<file path="src/rtl/lsq_pkg.sv">
// ---------------------------------------------------------------------------
// lsq_pkg
// Shared definitions for the LSQ data-memory arbiter: data width, the
// arbiter FSM state type, the load/store op encoding used by the LSQ, and a
// small saturating-increment helper for the starvation counter.
// ---------------------------------------------------------------------------
package lsq_pkg;

    localparam int XLEN = 32;

    // Op bit as carried by the LSQ.
    localparam logic MEM_LD = 1'b0;
    localparam logic MEM_ST = 1'b1;

    typedef enum logic [1:0] {
        IDLE = 2'd0,
        REQ  = 2'd1,
        WAIT = 2'd2
    } dmem_state_t;

    // Increment v by one, never exceeding lim.
    function automatic logic [3:0] sat_inc4(input logic [3:0] v, input logic [3:0] lim);
        logic [3:0] r;
        if (v >= lim) begin
            r = lim;
        end else begin
            r = v + 4'd1;
        end
        return r;
    endfunction

endpackage

</file>
<file path="src/rtl/lsq_dmem_arbiter_if.sv">
// ---------------------------------------------------------------------------
// lsq_dmem_arbiter_if
// Bundles the load request, store request, data-memory and response signals
// of the LSQ data-memory arbiter.
//   slave  : the arbiter's view (takes requests, drives memory + responses)
//   master : the surrounding LSQ / memory environment's view
// ---------------------------------------------------------------------------
interface lsq_dmem_arbiter_if;
    import lsq_pkg::*;

    // load request side
    logic            ld_valid;
    logic            ld_ready;
    logic [XLEN-1:0] ld_pc;
    logic [XLEN-1:0] ld_addr;
    // store request side
    logic            st_valid;
    logic            st_ready;
    logic [XLEN-1:0] st_pc;
    logic [XLEN-1:0] st_addr;
    logic [XLEN-1:0] st_data;
    // branch-mispredict kill of loads
    logic            flush;
    // data-memory port
    logic            mem_req;
    logic            mem_we;
    logic [XLEN-1:0] mem_addr;
    logic [XLEN-1:0] mem_wdata;
    logic            mem_gnt;
    logic            mem_rvalid;
    logic [XLEN-1:0] mem_rdata;
    // completions
    logic            ld_resp_valid;
    logic [XLEN-1:0] ld_resp_pc;
    logic [XLEN-1:0] ld_resp_data;
    logic            st_done;
    logic [XLEN-1:0] st_done_pc;
    logic            busy;

    modport slave (
        input  ld_valid, ld_pc, ld_addr,
        input  st_valid, st_pc, st_addr, st_data,
        input  flush,
        input  mem_gnt, mem_rvalid, mem_rdata,
        output ld_ready, st_ready,
        output mem_req, mem_we, mem_addr, mem_wdata,
        output ld_resp_valid, ld_resp_pc, ld_resp_data,
        output st_done, st_done_pc, busy
    );

    modport master (
        output ld_valid, ld_pc, ld_addr,
        output st_valid, st_pc, st_addr, st_data,
        output flush,
        output mem_gnt, mem_rvalid, mem_rdata,
        input  ld_ready, st_ready,
        input  mem_req, mem_we, mem_addr, mem_wdata,
        input  ld_resp_valid, ld_resp_pc, ld_resp_data,
        input  st_done, st_done_pc, busy
    );

endinterface

</file>
<file path="src/rtl/lsq_dmem_arbiter.sv">
// ---------------------------------------------------------------------------
// lsq_dmem_arbiter
// Shares the single data-memory port between LSQ loads and committed stores.
// One transaction in flight: IDLE -> REQ (accepted) -> WAIT (granted) ->
// IDLE (completed, response pulse registered). Stores win arbitration unless
// a waiting load has lost STARVE_LIMIT consecutive times. flush kills an
// in-flight load's response without withdrawing the bus request.
// Ports:
//   clk   : clock, rising edge
//   rstn  : asynchronous active-low reset
//   bus   : lsq_dmem_arbiter_if.slave (requests, memory port, completions)
// ---------------------------------------------------------------------------
module lsq_dmem_arbiter
    import lsq_pkg::*;
#(
    parameter int unsigned STARVE_LIMIT = 4
) (
    input  logic               clk,
    input  logic               rstn,
    lsq_dmem_arbiter_if.slave  bus
);

    localparam logic [3:0] LIMIT = 4'(STARVE_LIMIT);

    dmem_state_t     state_r;
    logic            op_r;
    logic [XLEN-1:0] pc_r;
    logic            killed_r;
    logic [3:0]      starve_cnt_r;
    logic            mem_req_r;
    logic            mem_we_r;
    logic [XLEN-1:0] mem_addr_r;
    logic [XLEN-1:0] mem_wdata_r;
    logic            ld_resp_valid_r;
    logic [XLEN-1:0] ld_resp_pc_r;
    logic [XLEN-1:0] ld_resp_data_r;
    logic            st_done_r;
    logic [XLEN-1:0] st_done_pc_r;
    logic            busy_r;

    logic            ld_eff_s;
    logic            ld_win_s;
    logic            st_win_s;

    // Arbitration: only in IDLE and out of reset; a flushed load cannot win.
    always_comb begin
        ld_win_s = 1'b0;
        st_win_s = 1'b0;
        ld_eff_s = bus.ld_valid & ~bus.flush;
        if (rstn && (state_r == IDLE)) begin
            if (bus.st_valid && ld_eff_s) begin
                if (starve_cnt_r == LIMIT) begin
                    ld_win_s = 1'b1;
                end else begin
                    st_win_s = 1'b1;
                end
            end else if (bus.st_valid) begin
                st_win_s = 1'b1;
            end else if (ld_eff_s) begin
                ld_win_s = 1'b1;
            end else begin
                ld_win_s = 1'b0;
                st_win_s = 1'b0;
            end
        end else begin
            ld_win_s = 1'b0;
            st_win_s = 1'b0;
        end
    end

    // Starvation counter: counts store wins over a waiting load.
    always_ff @(posedge clk or negedge rstn) begin
        if (!rstn) begin
            starve_cnt_r <= 4'd0;
        end else if (state_r == IDLE) begin
            if (ld_win_s || !bus.ld_valid) begin
                starve_cnt_r <= 4'd0;
            end else if (st_win_s) begin
                starve_cnt_r <= sat_inc4(starve_cnt_r, LIMIT);
            end else begin
                starve_cnt_r <= starve_cnt_r;
            end
        end else begin
            starve_cnt_r <= starve_cnt_r;
        end
    end

    // Transaction FSM with registered memory-side and completion outputs.
    always_ff @(posedge clk or negedge rstn) begin
        if (!rstn) begin
            state_r         <= IDLE;
            op_r            <= MEM_LD;
            pc_r            <= '0;
            killed_r        <= 1'b0;
            mem_req_r       <= 1'b0;
            mem_we_r        <= 1'b0;
            mem_addr_r      <= '0;
            mem_wdata_r     <= '0;
            ld_resp_valid_r <= 1'b0;
            ld_resp_pc_r    <= '0;
            ld_resp_data_r  <= '0;
            st_done_r       <= 1'b0;
            st_done_pc_r    <= '0;
            busy_r          <= 1'b0;
        end else begin
            // completion pulses are single-cycle
            ld_resp_valid_r <= 1'b0;
            st_done_r       <= 1'b0;
            case (state_r)
                IDLE: begin
                    if (st_win_s) begin
                        state_r     <= REQ;
                        busy_r      <= 1'b1;
                        mem_req_r   <= 1'b1;
                        killed_r    <= 1'b0;
                        op_r        <= MEM_ST;
                        mem_we_r    <= 1'b1;
                        pc_r        <= bus.st_pc;
                        mem_addr_r  <= bus.st_addr;
                        mem_wdata_r <= bus.st_data;
                    end else if (ld_win_s) begin
                        state_r     <= REQ;
                        busy_r      <= 1'b1;
                        mem_req_r   <= 1'b1;
                        killed_r    <= 1'b0;
                        op_r        <= MEM_LD;
                        mem_we_r    <= 1'b0;
                        pc_r        <= bus.ld_pc;
                        mem_addr_r  <= bus.ld_addr;
                    end else begin
                        state_r     <= IDLE;
                    end
                end
                REQ: begin
                    if (bus.flush && (op_r == MEM_LD)) begin
                        killed_r <= 1'b1;
                    end
                    if (bus.mem_gnt) begin
                        mem_req_r <= 1'b0;
                        state_r   <= WAIT;
                    end
                end
                WAIT: begin
                    if (bus.flush && (op_r == MEM_LD)) begin
                        killed_r <= 1'b1;
                    end
                    if (bus.mem_rvalid) begin
                        state_r <= IDLE;
                        busy_r  <= 1'b0;
                        if (op_r == MEM_ST) begin
                            st_done_r    <= 1'b1;
                            st_done_pc_r <= pc_r;
                        end else if (!(killed_r || bus.flush)) begin
                            // a flush arriving with rvalid also kills the load
                            ld_resp_valid_r <= 1'b1;
                            ld_resp_pc_r    <= pc_r;
                            ld_resp_data_r  <= bus.mem_rdata;
                        end
                    end
                end
                default: begin
                    state_r   <= IDLE;
                    busy_r    <= 1'b0;
                    mem_req_r <= 1'b0;
                end
            endcase
        end
    end

    assign bus.ld_ready      = ld_win_s;
    assign bus.st_ready      = st_win_s;
    assign bus.mem_req       = mem_req_r;
    assign bus.mem_we        = mem_we_r;
    assign bus.mem_addr      = mem_addr_r;
    assign bus.mem_wdata     = mem_wdata_r;
    assign bus.ld_resp_valid = ld_resp_valid_r;
    assign bus.ld_resp_pc    = ld_resp_pc_r;
    assign bus.ld_resp_data  = ld_resp_data_r;
    assign bus.st_done       = st_done_r;
    assign bus.st_done_pc    = st_done_pc_r;
    assign bus.busy          = busy_r;

endmodule

</file>
<file path="src/flat_wrapper.sv">
// flat-port wrapper written by rule: the top's interface ports become plain ports
module lsq_dmem_arbiter_flat import lsq_pkg::*;
#(
    parameter int unsigned STARVE_LIMIT = 4
)
  (clk, rstn, bus_ld_valid, bus_ld_pc, bus_ld_addr, bus_st_valid, bus_st_pc, bus_st_addr, bus_st_data, bus_flush, bus_mem_gnt, bus_mem_rvalid, bus_mem_rdata, bus_ld_ready, bus_st_ready, bus_mem_req, bus_mem_we, bus_mem_addr, bus_mem_wdata, bus_ld_resp_valid, bus_ld_resp_pc, bus_ld_resp_data, bus_st_done, bus_st_done_pc, bus_busy);
  lsq_dmem_arbiter_if bus_i ();
  input  logic clk;
  input  logic rstn;
  input wire logic [$bits(bus_i.ld_valid)-1:0] bus_ld_valid;
  input wire logic [$bits(bus_i.ld_pc)-1:0] bus_ld_pc;
  input wire logic [$bits(bus_i.ld_addr)-1:0] bus_ld_addr;
  input wire logic [$bits(bus_i.st_valid)-1:0] bus_st_valid;
  input wire logic [$bits(bus_i.st_pc)-1:0] bus_st_pc;
  input wire logic [$bits(bus_i.st_addr)-1:0] bus_st_addr;
  input wire logic [$bits(bus_i.st_data)-1:0] bus_st_data;
  input wire logic [$bits(bus_i.flush)-1:0] bus_flush;
  input wire logic [$bits(bus_i.mem_gnt)-1:0] bus_mem_gnt;
  input wire logic [$bits(bus_i.mem_rvalid)-1:0] bus_mem_rvalid;
  input wire logic [$bits(bus_i.mem_rdata)-1:0] bus_mem_rdata;
  output wire logic [$bits(bus_i.ld_ready)-1:0] bus_ld_ready;
  output wire logic [$bits(bus_i.st_ready)-1:0] bus_st_ready;
  output wire logic [$bits(bus_i.mem_req)-1:0] bus_mem_req;
  output wire logic [$bits(bus_i.mem_we)-1:0] bus_mem_we;
  output wire logic [$bits(bus_i.mem_addr)-1:0] bus_mem_addr;
  output wire logic [$bits(bus_i.mem_wdata)-1:0] bus_mem_wdata;
  output wire logic [$bits(bus_i.ld_resp_valid)-1:0] bus_ld_resp_valid;
  output wire logic [$bits(bus_i.ld_resp_pc)-1:0] bus_ld_resp_pc;
  output wire logic [$bits(bus_i.ld_resp_data)-1:0] bus_ld_resp_data;
  output wire logic [$bits(bus_i.st_done)-1:0] bus_st_done;
  output wire logic [$bits(bus_i.st_done_pc)-1:0] bus_st_done_pc;
  output wire logic [$bits(bus_i.busy)-1:0] bus_busy;
  assign bus_i.ld_valid = bus_ld_valid;
  assign bus_i.ld_pc = bus_ld_pc;
  assign bus_i.ld_addr = bus_ld_addr;
  assign bus_i.st_valid = bus_st_valid;
  assign bus_i.st_pc = bus_st_pc;
  assign bus_i.st_addr = bus_st_addr;
  assign bus_i.st_data = bus_st_data;
  assign bus_i.flush = bus_flush;
  assign bus_i.mem_gnt = bus_mem_gnt;
  assign bus_i.mem_rvalid = bus_mem_rvalid;
  assign bus_i.mem_rdata = bus_mem_rdata;
  assign bus_ld_ready = bus_i.ld_ready;
  assign bus_st_ready = bus_i.st_ready;
  assign bus_mem_req = bus_i.mem_req;
  assign bus_mem_we = bus_i.mem_we;
  assign bus_mem_addr = bus_i.mem_addr;
  assign bus_mem_wdata = bus_i.mem_wdata;
  assign bus_ld_resp_valid = bus_i.ld_resp_valid;
  assign bus_ld_resp_pc = bus_i.ld_resp_pc;
  assign bus_ld_resp_data = bus_i.ld_resp_data;
  assign bus_st_done = bus_i.st_done;
  assign bus_st_done_pc = bus_i.st_done_pc;
  assign bus_busy = bus_i.busy;
  lsq_dmem_arbiter #(.STARVE_LIMIT(STARVE_LIMIT)) u_core (.clk(clk), .rstn(rstn), .bus(bus_i));
endmodule
</file>
<file path="config.mk">
export PLATFORM = asap7
export DESIGN_NAME = lsq_dmem_arbiter_flat
export DESIGN_NICKNAME = d
export VERILOG_FILES = /design/src/rtl/lsq_pkg.sv /design/src/rtl/lsq_dmem_arbiter_if.sv /design/src/rtl/lsq_dmem_arbiter.sv /design/src/flat_wrapper.sv
export SDC_FILE = /design/constraint.sdc
export NUM_CORES = 1
export LEC_CHECK = 0
export BUFFER_PORTS_ARGS = -buffer_cell BUFx2_ASAP7_75t_R
export CAP_MARGIN = 20
export CORE_MARGIN = 1.5
export CORE_UTILIZATION = 35
export CORNER = TC
export CTS_BUF_LIST = BUFx16f_ASAP7_75t_R
export DETAILED_ROUTE_END_ITERATION = 16
export HOLD_SLACK_MARGIN = 5.0
export PLACE_DENSITY = 0.63
export SLEW_MARGIN = 0
export SYNTH_ARGS = -nofsm -noshare
export SYNTH_HDL_FRONTEND = slang
export SYNTH_SLANG_ARGS = --single-unit
</file>
<file path="constraint.sdc">
# times in ps, capacitances in fF
create_clock -name clk -period 360 [get_ports clk]
set_clock_uncertainty 20 [all_clocks]
set_input_delay 72 -clock clk [delete_from_list [all_inputs] [get_ports clk]]
set_output_delay 72 -clock clk [all_outputs]
set_load 2 [all_outputs]
</file>
<file path="asap7_excerpts/config.mk">
# From asap7/config.mk (excerpt)
# A value set with ?= is a default, which the design's own settings replace.
export DONT_USE_CELLS          = *x1p*_ASAP7* *xp*_ASAP7*
export DONT_USE_CELLS          += SDF* ICG*
export PLACE_DENSITY ?= 0.60
export MIN_ROUTING_LAYER       ?= M2
export MIN_CLK_ROUTING_LAYER   ?= M4
export MAX_ROUTING_LAYER       ?= M7
</file>
<file path="asap7_excerpts/tech.lef">
# From asap7/lef/asap7_tech_1x_201209.lef (excerpt)
LAYER M1
  TYPE ROUTING ;
  DIRECTION VERTICAL ;
  PITCH 0.036 ;
  WIDTH 0.018 ;
END M1
LAYER M2
  TYPE ROUTING ;
  DIRECTION HORIZONTAL ;
  WIDTH 0.018 ;
  PITCH 0.045 0.036 ;
END M2
LAYER M3
  TYPE ROUTING ;
  DIRECTION VERTICAL ;
  PITCH 0.036 ;
  WIDTH 0.018 ;
END M3
LAYER M4
  TYPE ROUTING ;
  DIRECTION HORIZONTAL ;
  PITCH 0.048 ;
  WIDTH 0.024 ;
END M4
LAYER M5
  TYPE ROUTING ;
  DIRECTION VERTICAL ;
  PITCH 0.048 ;
  WIDTH 0.024 ;
END M5
LAYER M6
  TYPE ROUTING ;
  DIRECTION HORIZONTAL ;
  PITCH 0.064 ;
  WIDTH 0.032 ;
END M6
LAYER M7
  TYPE ROUTING ;
  DIRECTION VERTICAL ;
  PITCH 0.064 ;
  WIDTH 0.032 ;
  TYPE ROUTING ;
  DIRECTION VERTICAL ;
END M7
# From asap7/lef/asap7sc7p5t_28_R_1x_220121a.lef (excerpt)
SITE asap7sc7p5t
  CLASS CORE ;
  SIZE 0.054 BY 0.270 ;
END asap7sc7p5t
</file>
<file path="asap7_excerpts/setRC.tcl">
# From asap7/setRC.tcl (excerpt)
# kohm/um and fF/um, for estimates until the routed wires are extracted.
set_layer_rc -layer M2 -resistance 4.62311E-02 -capacitance 1.84542E-01
set_layer_rc -layer M3 -resistance 3.63251E-02 -capacitance 1.53955E-01
set_layer_rc -layer M4 -resistance 2.03083E-02 -capacitance 1.89434E-01
set_layer_rc -layer M5 -resistance 1.93005E-02 -capacitance 1.71593E-01
set_layer_rc -layer M6 -resistance 1.18619E-02 -capacitance 1.76146E-01
set_layer_rc -layer M7 -resistance 1.25311E-02 -capacitance 1.47030E-01
set_wire_rc -signal -resistance 3.23151E-02 -capacitance 1.73323E-01
set_wire_rc -clock -resistance 5.13971E-02 -capacitance 1.44549E-01
</file>
<file path="asap7_excerpts/cells.lib">
/* An excerpt, not the whole library; the values are those that the flow read. Cells: for some kinds
   of gate, the type with the most instances after synthesis of run 1. It also covers part of the
   worst setup path after synthesis of run 1. Delay tables are given for some arcs of that path.
   Units and nominal conditions, the same in each file, are given once. Everything else is left out.
   */
/* asap7/lib/NLDM/asap7sc7p5t_INVBUF_RVT_TT_nldm_220122.lib.gz */
library (asap7sc7p5t_INVBUF_RVT_TT_nldm_211120) {
  delay_model : table_lookup;
  capacitive_load_unit (1,ff);
  leakage_power_unit : "1pW";
  time_unit : "1ps";
  voltage_unit : "1V";
  input_threshold_pct_fall : 50;
  input_threshold_pct_rise : 50;
  nom_temperature : 25;
  nom_voltage : 0.7;
  output_threshold_pct_fall : 50;
  output_threshold_pct_rise : 50;
  slew_lower_threshold_pct_fall : 10;
  slew_lower_threshold_pct_rise : 10;
  slew_upper_threshold_pct_fall : 90;
  slew_upper_threshold_pct_rise : 90;
  operating_conditions (PVT_0P7V_25C) {
    process : 1;
    temperature : 25;
    voltage : 0.7;
  }
  lu_table_template (delay_template_7x7_x1) {
    variable_1 : input_net_transition;
    variable_2 : total_output_net_capacitance;
  }
  cell (BUFx6f_ASAP7_75t_R) {
    area : 0.1458;
    pin (Y) {
      direction : output;
      function : "A";
      max_capacitance : 184.32;
      timing () {
        related_pin : "A";
        timing_sense : positive_unate;
        timing_type : combinational;
        cell_fall (delay_template_7x7_x1) {
          index_1 ("5, 10, 20, 40, 80, 160, 320");
          index_2 ("2.88, 5.76, 11.52, 23.04, 46.08, 92.16, 184.32");
          values ( \
            "15.8558, 18.1043, 21.8641, 28.5753, 41.4033, 66.7055, 117.228", \
            "17.6858, 19.9362, 23.7036, 30.4251, 43.2495, 68.5685, 119.083", \
            "21.2604, 23.4789, 27.2467, 33.9522, 46.7578, 72.028, 122.543", \
            "27.2737, 29.6023, 33.501, 40.2615, 53.0502, 78.4474, 128.971", \
            "35.5785, 38.1133, 42.1747, 49.1103, 61.9839, 87.2891, 137.748", \
            "46.8189, 49.6562, 54.0969, 61.3466, 74.2953, 99.6163, 150.213", \
            "62.2754, 65.5446, 70.569, 78.3292, 91.6669, 116.761, 167" \
          );
        }
      }
    }
    pin (A) {
      direction : input;
      capacitance : 1.20287;
      rise_capacitance : 1.20169;
      fall_capacitance : 1.20287;
    }
  }
  cell (INVx1_ASAP7_75t_R) {
    area : 0.04374;
    leakage_power () {
      value : 51.1588;
    }
    pin (Y) {
      direction : output;
      function : "!A";
      max_capacitance : 46.08;
      timing () {
        related_pin : "A";
        timing_sense : negative_unate;
        timing_type : combinational;
        cell_rise (delay_template_7x7_x1) {
          index_1 ("5, 10, 20, 40, 80, 160, 320");
          index_2 ("0.72, 1.44, 2.88, 5.76, 11.52, 23.04, 46.08");
          values ( \
            "6.90715, 9.84125, 15.5755, 26.9756, 49.6911, 95.0852, 185.841", \
            "8.69936, 11.6159, 17.3129, 28.738, 51.4415, 96.774, 187.526", \
            "11.5932, 15.2686, 21.1646, 32.4575, 55.0418, 100.506, 191.151", \
            "15.6899, 20.6986, 28.2361, 39.9619, 62.513, 107.798, 198.791", \
            "21.0838, 28.1233, 38.7407, 54.3196, 77.9532, 123.03, 213.516", \
            "28.5652, 38.3047, 53.061, 74.7708, 106.1, 154.007, 243.749", \
            "38.8422, 52.0426, 72.259, 102.852, 146.785, 210.057, 305.864" \
          );
        }
      }
    }
    pin (A) {
      direction : input;
      capacitance : 0.619928;
      rise_capacitance : 0.619928;
      fall_capacitance : 0.619647;
    }
  }
}
/* asap7/lib/NLDM/asap7sc7p5t_SEQ_RVT_TT_nldm_220123.lib */
library (asap7sc7p5t_SEQ_RVT_TT_nldm_220123) {
  lu_table_template (delay_template_7x7) {
    variable_1 : input_net_transition;
    variable_2 : total_output_net_capacitance;
  }
  cell (DFFASRHQNx1_ASAP7_75t_R) {
    area : 0.37908;
    leakage_power () {
      value : 288.555;
    }
    pin (QN) {
      direction : output;
      function : "IQN";
      max_capacitance : 46.08;
      timing () {
        related_pin : "CLK";
        timing_sense : non_unate;
        timing_type : rising_edge;
        cell_fall (delay_template_7x7) {
          index_1 ("5, 10, 20, 40, 80, 160, 320");
          index_2 ("0.72, 1.44, 2.88, 5.76, 11.52, 23.04, 46.08");
          values ( \
            "52.3163, 58.133, 67.2161, 80.6453, 102.26, 141.037, 216.121", \
            "54.0278, 59.8579, 68.9454, 82.3745, 103.994, 142.767, 217.848", \
            "57.3852, 63.2169, 72.3062, 85.7377, 107.359, 146.133, 221.215", \
            "63.0432, 68.8819, 77.9739, 91.4094, 113.046, 151.79, 226.828", \
            "71.2421, 77.1001, 86.1947, 99.6339, 121.274, 160.028, 235.072", \
            "82.509, 88.3227, 97.4044, 110.844, 132.466, 171.227, 246.26", \
            "97.6352, 103.419, 112.47, 125.896, 147.549, 186.348, 261.403" \
          );
        }
      }
    }
    pin (CLK) {
      direction : input;
      capacitance : 0.462899;
      rise_capacitance : 0.462899;
      fall_capacitance : 0.461096;
    }
    pin (D) {
      direction : input;
      capacitance : 0.561679;
      rise_capacitance : 0.561679;
      fall_capacitance : 0.558755;
    }
    pin (RESETN) {
      direction : input;
      capacitance : 0.73979;
      rise_capacitance : 0.73979;
      fall_capacitance : 0.737324;
    }
    pin (SETN) {
      direction : input;
      capacitance : 1.07945;
      rise_capacitance : 1.07724;
      fall_capacitance : 1.07945;
    }
    ff (IQN,IQNN) {
      clear : "!SETN";
      clocked_on : "CLK";
      next_state : "!D";
      preset : "!RESETN";
    }
  }
}
/* asap7/lib/NLDM/asap7sc7p5t_SIMPLE_RVT_TT_nldm_211120.lib.gz */
library (asap7sc7p5t_SIMPLE_RVT_TT_nldm_211120) {
  cell (AND2x2_ASAP7_75t_R) {
    area : 0.08748;
    leakage_power () {
      value : 149.786;
    }
    pin (Y) {
      direction : output;
      function : "(A * B)";
      max_capacitance : 92.16;
    }
    pin (A) {
      direction : input;
      capacitance : 0.483326;
      rise_capacitance : 0.483326;
      fall_capacitance : 0.470103;
    }
    pin (B) {
      direction : input;
      capacitance : 0.526322;
      rise_capacitance : 0.526025;
      fall_capacitance : 0.526322;
    }
  }
}
</file>
# After elaboration in Yosys (flattened, before gate mapping)
# Cells that the tools add are included.
# W data, S select, Z words.
totals:
  register_bits: 204
  input_bits: 199
  wordCells: 88
classes:
  n_addsub: 1
  n_lt_le_gt_ge: 1
  n_eq_ne: 7
  mux: 39
  n_bitwise: 6
  n_reduce_logical: 20
op_table:
  columns: ["operator", "count"]
  rows:
  - ["$mux W32", 4]
  - ["$mux W1", 25]
  - ["$mux W4", 3]
  - ["$reduce_and A3 Y1", 4]
  - ["$reduce_and A2 Y1", 4]
  - ["$mux W2", 3]
  - ["$pmux W1 S3", 2]
  - ["$pmux W2 S3", 1]
  - ["$reduce_bool A2 Y1", 3]
  - ["$not A1 Y1", 5]
  - ["$add A4 B1 Y4 const B", 1]
  - ["$eq A4 B3 Y1 const B", 1]
  - ["$ge A4 B3 Y1 const B", 1]
  - ["$ne A2 B2 Y1 const B", 2]
  - ["$reduce_and A4 Y1", 1]
  - ["$logic_and A1 B1 Y1", 3]
  - ["$ne A3 B2 Y1 const B", 1]
  - ["$eq A2 B1 Y1 const B", 1]
  - ["$eq A2 B2 Y1 const B", 1]
  - ["$logic_not A2 Y1", 1]
  - ["$logic_or A1 B1 Y1", 2]
  - ["$ne A2 B1 Y1 const B", 1]
  - ["$pmux W1 S2", 1]
  - ["$reduce_or A2 Y1", 1]
  - ["2 further kinds", 2]

# Logic depth before layout (Yosys ltp)
# Gate-level depths: netlist of run 1.
logic_depth:
  word_depth: 9
  ltp_mapped: 8

# Worst setup path after synthesis of run 1
# OpenSTA, ideal clock, no wires.
synth_path:
  path_type: "reg2out"
  start: "register u_core.starve_cnt_r[2]"
  end: "output port bus_st_ready"
  arrival_ps: 217.0
  path_slack_ps: 51.0
  path_stages_with_launch: 7
  n_path_buf: 3
  cell_sequence: "DFFASRHQNx1 BUFx3 INVx1 AND5x1 NOR2x2 BUFx6f BUFx6f"
synth_via:
  elab_chain_cells: 4
synth_lines:
  columns: ["element", "line_no", "rtl"]
  rows:
  - ["from (decl)", "lsq_dmem_arbiter.sv:29", "logic [3:0] starve_cnt_r;"]
  - ["from (signal assigned)", "lsq_dmem_arbiter.sv:79", "starve_cnt_r <= sat_inc4(starve_cnt_r, LIMIT);"]
  - ["from (signal assigned)", "lsq_dmem_arbiter.sv:81", "starve_cnt_r <= starve_cnt_r;"]
  - ["from (signal assigned)", "lsq_dmem_arbiter.sv:84", "starve_cnt_r <= starve_cnt_r;"]
  - ["$eq A4 B3 Y1", "lsq_dmem_arbiter.sv:52", "if (starve_cnt_r == LIMIT) begin"]
  - ["$mux W1", "lsq_dmem_arbiter.sv:52", null]
  - ["$mux W1", "lsq_dmem_arbiter.sv:51", "if (bus.st_valid && ld_eff_s) begin"]
  - ["$mux W1", "lsq_dmem_arbiter.sv:50", "if (rstn && (state_r == IDLE)) begin"]
  - ["to (decl)", "flat_wrapper.sv:22", "output wire logic [$bits(bus_i.st_ready)-1:0] bus_st_ready;"]
# No other way between the ends.

# Final worst setup path of run 1
layout_path:
  start: "register u_core.state_r[0]"
  end: "output port bus_ld_ready"
layout_via:
  elab_chain_cells: 3
layout_lines:
  columns: ["element", "line_no", "rtl"]
  rows:
  - ["from (decl)", "lsq_dmem_arbiter.sv:25", "dmem_state_t state_r;"]
  - ["from (signal assigned)", "lsq_dmem_arbiter.sv:91", "state_r <= IDLE;"]
  - ["from (signal assigned)", "lsq_dmem_arbiter.sv:112", "state_r <= REQ;"]
  - ["from (signal assigned)", "lsq_dmem_arbiter.sv:122", "state_r <= REQ;"]
  - ["$logic_not A2 Y1", "lsq_dmem_arbiter.sv:50", null]
  - ["$logic_and A1 B1 Y1", "lsq_dmem_arbiter.sv:50", null]
  - ["$mux W1", "lsq_dmem_arbiter.sv:50", null]
  - ["to (decl)", "flat_wrapper.sv:21", "output wire logic [$bits(bus_i.ld_ready)-1:0] bus_ld_ready;"]
# No other way between the ends.

# The excerpt's cells in the synthesized netlist of run 1
synth_cells_by_type:
  columns: ["lib_cell", "count", "area_um2"]
  rows:
  - ["DFFASRHQNx1", 203, 76.953]
  - ["INVx1", 175, 7.654]
  - ["AND2x2", 66, 5.774]
  - ["BUFx6f", 3, 0.437]
  - ["other types (24)", 413, 42.253]
  - ["all cells", 860, 133.072]

# Cell delays on the worst setup path before layout of run 1
# OpenSTA, ideal clock, no wires.
synth_path_start:
  path_type: "reg2out"
  launch_clock_arrival_ps: 0.0
synth_arcs:
  columns: ["lib_cell", "pins", "edges", "input_slew_ps", "output_load_fF", "arc_delay_ps", "out_arrival_ps"]
  rows:
  - ["DFFASRHQNx1", "CLK to QN", "rise to fall", 0.0, 0.63, 49.9, 49.9]
  - ["BUFx3", "A to Y", "fall to fall", 20.4, 4.91, 27.0, 76.9]
  - ["INVx1", "A to Y", "fall to rise", 15.7, 0.47, 9.2, 86.0]
  - ["AND5x1", "C to Y", "rise to rise", 9.5, 4.74, 55.8, 141.9]
  - ["NOR2x2", "B to Y", "rise to fall", 51.0, 4.94, 26.7, 168.6]
  - ["BUFx6f", "A to Y", "fall to fall", 30.9, 5.71, 26.8, 195.4]
  - ["BUFx6f", "A to Y", "fall to fall", 11.8, 7.26, 21.6, 217.0]
synth_capture:
  arrival_ps: 217.0
  required_ps: 268.0
  path_slack_ps: 51.0

==> impl_metrics.py, run 1 <==
metrics = {
    "pwr": {
        "p_sw_w": 0.00106,
        "power.share.sequential": 0.424,
        "clock_power_share": 0.160,
        "peak_supply_drop_uv": 4360,
        "internal-power_w": 0.00202,
        "power.density_mw_per_mm2": 17500,
        "power.share.switching": 0.345,
        "power_frac_comb": 0.416,
        "leakage_nw": 117,
    },
    "sta": {
        "finalHoldViolations": 0,
        "final_min_period_over_clock_period": 0.970,
        "setup_tns_ps": 0,
        "max_clock_freq_mhz": 2860,
        "unrepaired_setup_endpoints_after_global_routing": "false",
        "tightestPinTransition_ps": 237,
        "period_needed_ps": 349,
        "fin_ws_ps": 10.9,
        "worst_slew_margin_rel": 0.260,
        "timing.final.max_slew_violations": 0,
        "final-setup-viol-count": 0,
    },
    "floorplanning": {
        "area_enclosed_by_the_die_boundary_um2": 506,
        "ios": 366,
        "placement_rows": 71,
        "start_util": 0.357,
        "floorplan.die.height_um": 22.5,
        "core_region_area_um2": 373,
        "dieWidth_um": 22.5,
    },
    "route": {
        "detail_route.first_pass.iterations": 6,
        "drtAntennaViolNets": 0,
        "route.vias.total": 9967,
        "drt_iter0_markers": 329,
        "wl_um": 3630,
        "wl_per_cell_um": 2.32,
        "avgViaCountPerCell": 6.36,
        "post-route-drc-count": 0,
    },
    "synthesis": {
        "yosys_warns": 1,
        "leading_cell_types_by_total_area_after_synthesis": "DFFASRHQNx1_ASAP7_75t_R (58%), AO221x1_ASAP7_75t_R (7.0%), INVx1_ASAP7_75t_R (5.8%)",
        "synth_adder_area_share": 0,
        "post_synth_num_cell_types": 28,
        "syn_inst": 860,
        "synth_seq_cells": 203,
        "yosysTopAreaCellShare": 0.578,
        "yosys.area_share.simple": 0.146,
        "synth_area_per_cell_um2": 0.155,
        "dominant_combinational_cell_family_by_area_after_synthesis": "compound AO/OA/AOI/OAI gates",
        "synth_xor_area_frac": 0.00121,
        "synth_sequential_area_ratio": 0.578,
        "synthesis.area_um2": 133,
        "compound_gate_fraction_of_synth_area": 0.179,
        "post-synth-top-area-cell": "DFFASRHQNx1_ASAP7_75t_R",
    },
    "placed_design": {
        "gp_congestion": 0.563,
        "detailedPlacementHpwl_um": 2700,
        "io_buffer_count": 365,
        "place_ws_ps": 37.7,
    },
    "cts": {
        "clkTransAtPathRegs_ps": 17,
        "postCtsResizedCells": 0,
        "cts_num_sinks": 203,
        "clock-root-buffer": "BUFx16f_ASAP7_75t_R",
        "clock_tree_from_tritoncts": "done",
        "clock_path_buffers": 3,
        "num_cts_buffers": 13,
        "clk_latency_ps": 65,
        "htree_num_levels": 1,
    },
    "setup_path": {
        "timing.critical_path.arrival_ps": 257,
        "timing.critical_path.to_type": "output pin",
        "cp_data_required_time_ps": 268,
        "crit_type": "reg -> out",
        "worstSetupStartpointType": "flop",
        "cp_max_fo": 5,
    },
    "run": {
        "cap_violations": 0,
    },
    "final_layout": {
        "n_antenna_cell": 0,
        "design.final.nets": 1618,
        "areaGrowthSynthToFinish_pct": 32.0,
        "layout.filler_cells": 1974,
        "multi_input_logic_area_um2": 43.5,
        "layout-drive-gt1-share": 0.389,
        "ff_latch_area_um2": 77.0,
    },
    "worst_hold_path": {
        "timing.hold.worst.class": "in -> reg",
    },
    "global_routing": {
        "grt_start_max_net_pins": 111,
        "grt_pass1_vias": 9263,
        "grt_first_pass_wirelength_um": 5390,
        "grt_overflow": 0,
        "grt_overall_usage": 0.0831,
    },
    "status": {
        "status": "finished, final reports clean",
    },
}
## cells in the mapped netlist
master and n:
BUFx6f_ASAP7_75t_R 3, TIEHIx1_ASAP7_75t_R 1, AO32x1_ASAP7_75t_R 2, OR3x1_ASAP7_75t_R 35
AO21x1_ASAP7_75t_R 36, INVx1_ASAP7_75t_R 175, AOI21x1_ASAP7_75t_R 34, OAI21x1_ASAP7_75t_R 2
NOR2x2_ASAP7_75t_R 1, OAI22x1_ASAP7_75t_R 1, NAND2x1_ASAP7_75t_R 40, AND4x1_ASAP7_75t_R 4
OR2x2_ASAP7_75t_R 2, NOR2x1_ASAP7_75t_R 65, XOR2x2_ASAP7_75t_R 1, AND3x1_ASAP7_75t_R 2
BUFx4f_ASAP7_75t_R 2, BUFx12f_ASAP7_75t_R 2, BUFx2_ASAP7_75t_R 35, OA21x2_ASAP7_75t_R 65
AOI22x1_ASAP7_75t_R 1, OR4x1_ASAP7_75t_R 2, DFFASRHQNx1_ASAP7_75t_R 203, BUFx3_ASAP7_75t_R 14
AND3x4_ASAP7_75t_R 1, AND2x2_ASAP7_75t_R 66, AO221x1_ASAP7_75t_R 64, AND5x1_ASAP7_75t_R 1
## flip-flops by register name, indices dropped and copies added, names as in the netlist
signal / count
u_core.bus.ld_resp_data: 32
u_core.bus.ld_resp_pc: 32
u_core.bus.mem_addr: 32
u_core.bus.mem_wdata: 32
u_core.bus.st_done_pc: 32
u_core.pc_r: 32
u_core.starve_cnt_r: 3
u_core.state_r: 2
u_core.bus.busy: 1
u_core.bus.ld_resp_valid: 1
u_core.bus.mem_req: 1
u_core.bus.mem_we: 1
u_core.bus.st_done: 1
u_core.killed_r: 1
## layout make-up
class | count | area share
multi-input cells | 425 | 0.247
clock buffers | 13 | 0.0237
repair buffers | 398 | 0.170
well taps | 142 | 0.0236
flip-flops and latches | 203 | 0.438
clock inverters | 8 | 0.00266
tie cells | 203 | 0.0505
inverters | 175 | 0.0437
## path summary, 6_finish.rpt
kind / from / to / slack [ps] / cells after the start
max: u_core.state_r[0] / bus_ld_ready / 11 / 4
min: bus_mem_rdata[15] / u_core.bus.ld_resp_data[15] / 7 / 2
max reg2reg: u_core.state_r[1] / u_core.bus.st_done_pc[0] / 19 / 5
min reg2reg: u_core.pc_r[26] / u_core.bus.ld_resp_pc[26] / 43 / 1
max in group asynchronous: rstn / u_core.pc_r[16] / 236 / 2
min in group asynchronous: rstn / u_core.bus.st_done_pc[0] / 23 / 2
## repair_timing
item                       4_1_cts  5_1_grt
setup endpoints to repair        1        1
hold endpoints to repair         7        3
hold buffers                     7        3
setup buffers                    1        2
## routing by layer
layer	vias up	part of all wire	track usage	wire, µm
M4	172	0.17	0.0589	609
M6	0	0	0	0
M2	5395	0.36	0.182	1300
M3	739	0.42	0.147	1520
M7	-	0	0	0
M5	2	0.055	0.0257	201
M1	3659	-	-	-
## power by group through the flow
stage	combinational (W)	clock [W]	sequential (W)
6_report	0.00128	0.000492	0.00131
5_1_grt	0.00135	0.000518	0.00133
4_1_cts	0.00129	0.000500	0.00131
3_5_place_dp	0.00128	0	0.00132
3_3_place_gp	0.00127	0	0.00132
2_1_floorplan	0.000877	0	0.00129
## cells in the final DEF (no fill, tap or decap), drive strengths merged, types with 2 or more instances in the layout
cell type    n
OAI21        2
BUF        411
OA21        65
NAND2       40
NOR2        66
OR3         35
OR4          2
AOI21       34
AND2        66
OR2          2
INV        183
DFFASRHQN  203
AO21        36
AO221       64
TIEHI      203
AND3         3
AND4         4
AO32         2
## kinds of logic after synthesis
family | Yosys count
simple gates | 219
compound gates | 205
xor+xnor | 1
other cells | 1
buf+inv | 231
flops | 203
## through the flow
step	hold slack [ps]	total power, W	instance area, µm²	util	instances
3_5_place_dp	45.1	0.00261	170	0.456	1533
5_1_grt	5.06	0.00319	176	0.471	1567
2_1_floorplan	30.8	0.00217	142	-	1062
6_report	7.40	0.00308	176	0.471	1567
3_3_place_gp	45.0	0.00260	170	0.456	1533
4_1_cts	5.03	0.00310	175	0.470	1562
## critical path: stages (launching register included)
cell	delay, ps
DFFASRHQNx1_ASAP7_75t_R	74
AND3x4_ASAP7_75t_R	37
AND3x1_ASAP7_75t_R	28
AND2x2_ASAP7_75t_R	27
BUFx2_ASAP7_75t_R	25
Power figures use the tool's default switching activity.
==> run 2, diff against run 1 <==
--- a/config.mk
+++ b/config.mk
@@ -13,7 +13,7 @@
 export CTS_BUF_LIST = BUFx16f_ASAP7_75t_R
 export DETAILED_ROUTE_END_ITERATION = 16
 export HOLD_SLACK_MARGIN = 5.0
-export PLACE_DENSITY = 0.63
+export PLACE_DENSITY_LB_ADDON = 0.2
 export SLEW_MARGIN = 0
 export SYNTH_ARGS = -nofsm -noshare
 export SYNTH_HDL_FRONTEND = slang
==> run 2 against run 1 <==
  * Via count up 2.8%
  * Critical path depth fell by 1
  * Non-clock buffer count rose by 88
  * Clock power grew 11%
  * Die area did not move
  * Sequential share of layout area down 1.9 points
  * Wire length is 0.69% higher
  * Hold slack improved by 1.4 ps
  * First-iteration DRC count is 4.9% lower
  * Cell count grew 5.7%
  * Critical path type unchanged
  * Critical endpoint is now bus_st_ready
  * Largest power group is now combinational cells
==> impl_metrics.py, run 2 (same netlist as run 1, synthesis figures left out) <==
metrics = {
    "status": {
        "status": "finished, final reports clean",
    },
    "route": {
        "wl_m2_um": 1310,
        "post-route-drc-count": 0,
        "avgViaCountPerCell": 6.18,
        "top_layer": "M5",
        "m4WireLength_um": 556,
        "route.vias.total": 10248,
        "drt_iter0_markers": 313,
        "detail_route.first_pass.iterations": 4,
        "m3_length_um": 1580,
        "wl_um": 3660,
        "drtAntennaViolNets": 0,
        "wl_per_cell_um": 2.21,
    },
    "cts": {
        "clkTransAtPathRegs_ps": 17,
        "htree_num_levels": 1,
        "clk_latency_ps": 68,
        "clock-root-buffer": "BUFx16f_ASAP7_75t_R",
        "clock_tree_from_tritoncts": "done",
        "num_cts_buffers": 14,
        "clock_path_buffers": 3,
        "cts_num_sinks": 203,
    },
    "sta": {
        "timing.final.max_slew_violations": 0,
        "max_clock_freq_mhz": 2910,
        "worst_slew_margin_rel": 0.434,
        "tightestPinTransition_ps": 181,
        "unrepaired_setup_endpoints_after_global_routing": "false",
        "setup_tns_ps": 0,
        "period_needed_ps": 343,
        "final_min_period_over_clock_period": 0.953,
        "finalHoldViolations": 0,
        "final-setup-viol-count": 0,
    },
    "pwr": {
        "power_frac_comb": 0.416,
        "p_sw_w": 0.00108,
        "power.density_mw_per_mm2": 17300,
        "internal-power_w": 0.00209,
        "power.share.switching": 0.342,
        "clock_power_share": 0.173,
        "leakage_nw": 125,
        "power.share.sequential": 0.411,
        "peak_supply_drop_uv": 4790,
        "power_w": 0.00317,
    },
    "floorplanning": {
        "dieWidth_um": 22.5,
        "core_region_area_um2": 373,
        "start_util": 0.357,
        "floorplan.die.height_um": 22.5,
        "ios": 366,
        "area_enclosed_by_the_die_boundary_um2": 506,
        "placement_rows": 71,
    },
    "placed_design": {
        "gp_congestion": 0.551,
        "number_of_placed_instances_with_taps_included": 1532,
        "io_buffer_count": 365,
        "detailedPlacementHpwl_um": 2670,
    },
    "final_layout": {
        "n_antenna_cell": 0,
        "layout-drive-gt1-share": 0.427,
        "final_cells": 1657,
        "areaGrowthSynthToFinish_pct": 37.9,
        "layout_common_cells": "BUFx2_ASAP7_75t_R (461), DFFASRHQNx1_ASAP7_75t_R (203), TIEHIx1_ASAP7_75t_R (203), INVx1_ASAP7_75t_R (174), AND2x2_ASAP7_75t_R (66)",
        "mostFrequentLayoutCell": "BUFx2_ASAP7_75t_R",
        "design.final.nets": 1707,
    },
    "setup_path": {
        "setup.worst_path.end": "bus_st_ready",
        "timing.critical_path.from": "u_core.starve_cnt_r[0]",
        "worst_r2r_startpoint": "u_core.state_r[1]",
        "endpoint_of_the_most_critical_register_to_register_path": "u_core.bus.st_done_pc[13]",
        "timing.critical_path.arrival_ps": 251,
        "timing.reg2reg.setup_slack_ps": 31,
        "worst-r2r-cell-count": 6,
        "crit_type": "reg -> out",
        "timing.critical_path.to_type": "output pin",
        "cp_data_required_time_ps": 268,
        "worstSetupStartpointType": "flop",
        "cp_max_fo": 7,
    },
    "global_routing": {
        "grt_first_pass_wirelength_um": 5440,
        "grt_start_max_net_pins": 150,
        "grt_pass1_vias": 9638,
        "grt_overall_usage": 0.0837,
        "grt_overflow": 0,
    },
    "worst_hold_path": {
        "timing.hold.worst.class": "in -> reg",
    },
    "run": {
        "cap_violations": 0,
    },
}
-- run 2: cell count changes in the layout (fill, tap and decap cells not counted), sizes merged --
cell	delta
BUF	+90
CKINVDC	+1
INV	-1
-- run 2: power by group through the flow --
stage               clock network, W  registers (W)  logic, W
floorplan                          0        0.00129  0.000877
global placement                   0        0.00132   0.00127
detailed placement                 0        0.00132   0.00128
CTS                         0.000557        0.00131   0.00133
global route                0.000577        0.00132   0.00139
finish                      0.000548        0.00130   0.00132
-- run 2: per-stage QoR --
stage,area (µm²),setup WS (ps),util,hold slack (ps)
floorplan,142,51.0,-,30.8
global placement,170,47.8,0.456,45.4
detailed placement,170,44.6,0.456,45.3
CTS,183,0.876,0.490,5.02
global route,184,6.05,0.492,5.11
finish,184,16.9,0.492,8.81
-- run 2: layer usage --
metal | track usage | vias to the layer above
M2 | 0.179 | 5519
M7 | 0 | -
M5 | 0.0268 | 0
M1 | - | 3838
M3 | 0.154 | 706
M6 | 0 | 0
M4 | 0.0548 | 185
-- run 2: how the worst min path moves through the flow --
stage / end / cells past startpoint / from / slack [ps]
2_1_floorplan: u_core.bus.busy / 0 / rstn / 31
3_3_place_gp: u_core.bus.ld_resp_pc[23] / 1 / u_core.pc_r[23] / 45
3_5_place_dp: u_core.bus.ld_resp_pc[28] / 1 / u_core.pc_r[28] / 45
4_1_cts: u_core.bus.mem_addr[0] / 2 / bus_ld_addr[0] / 5
5_1_grt: u_core.pc_r[17] / 2 / bus_ld_pc[17] / 5
6_report: u_core.pc_r[17] / 2 / bus_ld_pc[17] / 9
-- run 2: worst max-delay path, stage by stage (launching register included) --
cell,delay (ps)
DFFASRHQNx1_ASAP7_75t_R,82
AND5x1_ASAP7_75t_R,57
NOR2x2_ASAP7_75t_R,18
BUFx2_ASAP7_75t_R,26
-- run 2: what timing repair did --
item,in CTS,in global routing
hold buffers,94,3
gates resized for setup,0,0
setup endpoints to repair,2,1
endpoints found under the hold margin,80,3
setup buffers,2,2
-- run 2: final cells by class --
type / count / area [µm²]
tie: 203 / 8.88
inverter: 175 / 7.67
clock buffer: 15 / 4.81
sequential: 203 / 77.0
multi-input combinational: 425 / 43.5
tap: 142 / 4.14
clock inverter: 8 / 0.846
timing repair buffer: 486 / 36.8
fill: 1956 / 189
==> run 3, diff against run 2 <==
--- a/config.mk
+++ b/config.mk
@@ -7,7 +7,7 @@
 export LEC_CHECK = 0
 export BUFFER_PORTS_ARGS = -buffer_cell BUFx2_ASAP7_75t_R
 export CAP_MARGIN = 20
-export CORE_MARGIN = 1.5
+export CORE_MARGIN = 1
 export CORE_UTILIZATION = 35
 export CORNER = TC
 export CTS_BUF_LIST = BUFx16f_ASAP7_75t_R
==> run 3 against run 2 <==
  * Cell count fell by 5.0%
  * Total power fell by 3.5%
  * Sequential share of layout area is 1.7 points higher
==> impl_metrics.py, run 3 (same netlist as run 1, synthesis figures left out) <==
metrics = {
    "route": {
        "wl_per_cell_um": 2.16,
        "route.vias.total": 9974,
        "avgViaCountPerCell": 6.34,
        "drtAntennaViolNets": 0,
        "m4WireLength_um": 509,
        "detail_route.first_pass.iterations": 6,
        "wl_um": 3400,
        "drt_iter0_markers": 356,
        "m3_length_um": 1480,
        "post-route-drc-count": 0,
        "wl_m2_um": 1250,
    },
    "sta": {
        "timing.final.max_slew_violations": 0,
        "unrepaired_setup_endpoints_after_global_routing": "false",
        "worst_slew_margin_rel": 0.425,
        "finalHoldViolations": 0,
        "setup_tns_ps": 0,
        "final_min_period_over_clock_period": 0.964,
        "period_needed_ps": 347,
        "tightestPinTransition_ps": 184,
        "max_clock_freq_mhz": 2880,
        "final-setup-viol-count": 0,
        "fin_hold_ws_ps": 8.79,
    },
    "floorplanning": {
        "ios": 366,
        "floorplan.die.height_um": 21.5,
        "dieWidth_um": 21.5,
        "core_region_area_um2": 373,
        "area_enclosed_by_the_die_boundary_um2": 462,
        "placement_rows": 71,
        "start_util": 0.357,
    },
    "run": {
        "cap_violations": 0,
    },
    "final_layout": {
        "ff_latch_area_um2": 77.0,
        "post-route-cell-area_um2": 176,
        "layout_common_cells": "BUFx2_ASAP7_75t_R (384), DFFASRHQNx1_ASAP7_75t_R (203), TIEHIx1_ASAP7_75t_R (203), INVx1_ASAP7_75t_R (175), AND2x2_ASAP7_75t_R (66)",
        "mostFrequentLayoutCell": "BUFx2_ASAP7_75t_R",
        "layout.filler_cells": 2020,
        "multi_input_logic_area_um2": 43.5,
        "final_core_util": 0.474,
        "n_antenna_cell": 0,
        "areaGrowthSynthToFinish_pct": 32.6,
        "layout-drive-gt1-share": 0.393,
        "design.final.nets": 1628,
    },
    "setup_path": {
        "timing.critical_path.to_type": "output pin",
        "critical_path_buf_inv_count": 1,
        "slowest_delay_ps": 74,
        "critical-path-top-delay-family": "simple AND/OR/NAND/NOR gates",
        "timing.critical_path.arrival_ps": 255,
        "worstSetupStartpointType": "flop",
        "cp_max_fo": 5,
        "cp_data_required_time_ps": 268,
        "path_cells": "AND3x4, AND3x1, AND2x2, BUFx2",
        "timing.reg2reg.setup_slack_ps": 41,
        "crit_type": "reg -> out",
        "cp_slowest_cell": "DFFASRHQNx1_ASAP7_75t_R",
    },
    "cts": {
        "cts_num_sinks": 203,
        "clock-root-buffer": "BUFx16f_ASAP7_75t_R",
        "clock_tree_from_tritoncts": "done",
        "clock_path_buffers": 3,
        "htree_num_levels": 1,
        "postCtsResizedCells": 0,
        "clk_latency_ps": 65,
        "num_cts_buffers": 13,
        "clkTransAtPathRegs_ps": 17,
    },
    "pwr": {
        "power.density_mw_per_mm2": 17300,
        "peak_supply_drop_uv": 4030,
        "leakage_nw": 118,
    },
    "global_routing": {
        "grt_overall_usage": 0.0857,
        "grt_start_max_net_pins": 129,
        "grt_first_pass_wirelength_um": 5070,
        "grt_pass1_vias": 9356,
        "grt_overflow": 0,
    },
    "placed_design": {
        "dpl-instance-area_um2": 170,
        "io_buffer_count": 365,
        "gp_congestion": 0.568,
        "detailedPlacementHpwl_um": 2450,
    },
    "status": {
        "status": "finished, final reports clean",
    },
    "worst_hold_path": {
        "timing.hold.worst.class": "in -> reg",
    },
}
-- run 3: cell types whose count changed in the layout (fill, tap and decap cells not counted) --
cell,before,now
BUFx2_ASAP7_75t_R,461,384
BUFx10_ASAP7_75t_R,2,0
BUFx16f_ASAP7_75t_R,15,13
BUFx6f_ASAP7_75t_R,6,7
CKINVDCx5p33_ASAP7_75t_R,1,0
INVx1_ASAP7_75t_R,174,175
INVx2_ASAP7_75t_R,4,3
INVx4_ASAP7_75t_R,1,0
INVx6_ASAP7_75t_R,1,0
-- run 3: where the power goes --
group	internal (W)	switching [W]	leakage [nW]
logic	0.000652	0.000619	75.1
registers	0.00111	0.000196	35.8
clock network	0.000254	0.000229	6.91
total	0.00202	0.00104	118
-- run 3: final timing paths --
kind / startpoint / end / cells past startpoint
min in group asynchronous: rstn / u_core.starve_cnt_r[0] / 2
min: bus_ld_addr[6] / u_core.bus.mem_addr[6] / 2
min reg2reg: u_core.pc_r[21] / u_core.bus.ld_resp_pc[21] / 1
max in group asynchronous: rstn / u_core.bus.st_done_pc[23] / 3
max: u_core.state_r[1] / bus_ld_ready / 4
max reg2reg: u_core.state_r[0] / u_core.bus.mem_addr[29] / 7
-- run 3: layout make-up --
cell class                 instances  share of cell area
clock buffer                      13              0.0236
clock inverter                     5             0.00165
inverter                         175              0.0435
tie                              203              0.0503
sequential                       203               0.436
timing repair buffer             408               0.175
multi-input combinational        425               0.246
tap                              142              0.0235
-- run 3: what timing repair did --
item,CTS,global route
setup buffers,1,2
pin swaps,0,0
setup endpoints to repair,1,1
hold buffers,12,8
endpoints found under the hold margin,12,7
-- run 3: metal layers --
metal | vias up | track usage | share of wire
M7 | - | 0 | 0
M4 | 183 | 0.0518 | 0.15
M5 | 0 | 0.0243 | 0.049
M2 | 5403 | 0.193 | 0.37
M6 | 0 | 0 | 0
M3 | 712 | 0.156 | 0.43
M1 | 3676 | - | -
-- run 3: stage by stage --
step           power, W  instances  setup slack [ps]
2_1_floorplan   0.00217       1062              51.0
3_3_place_gp    0.00259       1532              42.5
6_report        0.00306       1574              12.8
4_1_cts         0.00308       1563              1.37
3_5_place_dp    0.00259       1532              40.8
5_1_grt         0.00318       1574              2.32
-- run 3: worst register-to-register path: stages, from the launching register on --
cell,delay [ps]
DFFASRHQNx1_ASAP7_75t_R,65
BUFx3_ASAP7_75t_R,30
AND2x2_ASAP7_75t_R,27
AO32x2_ASAP7_75t_R,47
BUFx3_ASAP7_75t_R,52
NOR2x1_ASAP7_75t_R,24
AO221x1_ASAP7_75t_R,24
BUFx2_ASAP7_75t_R,18
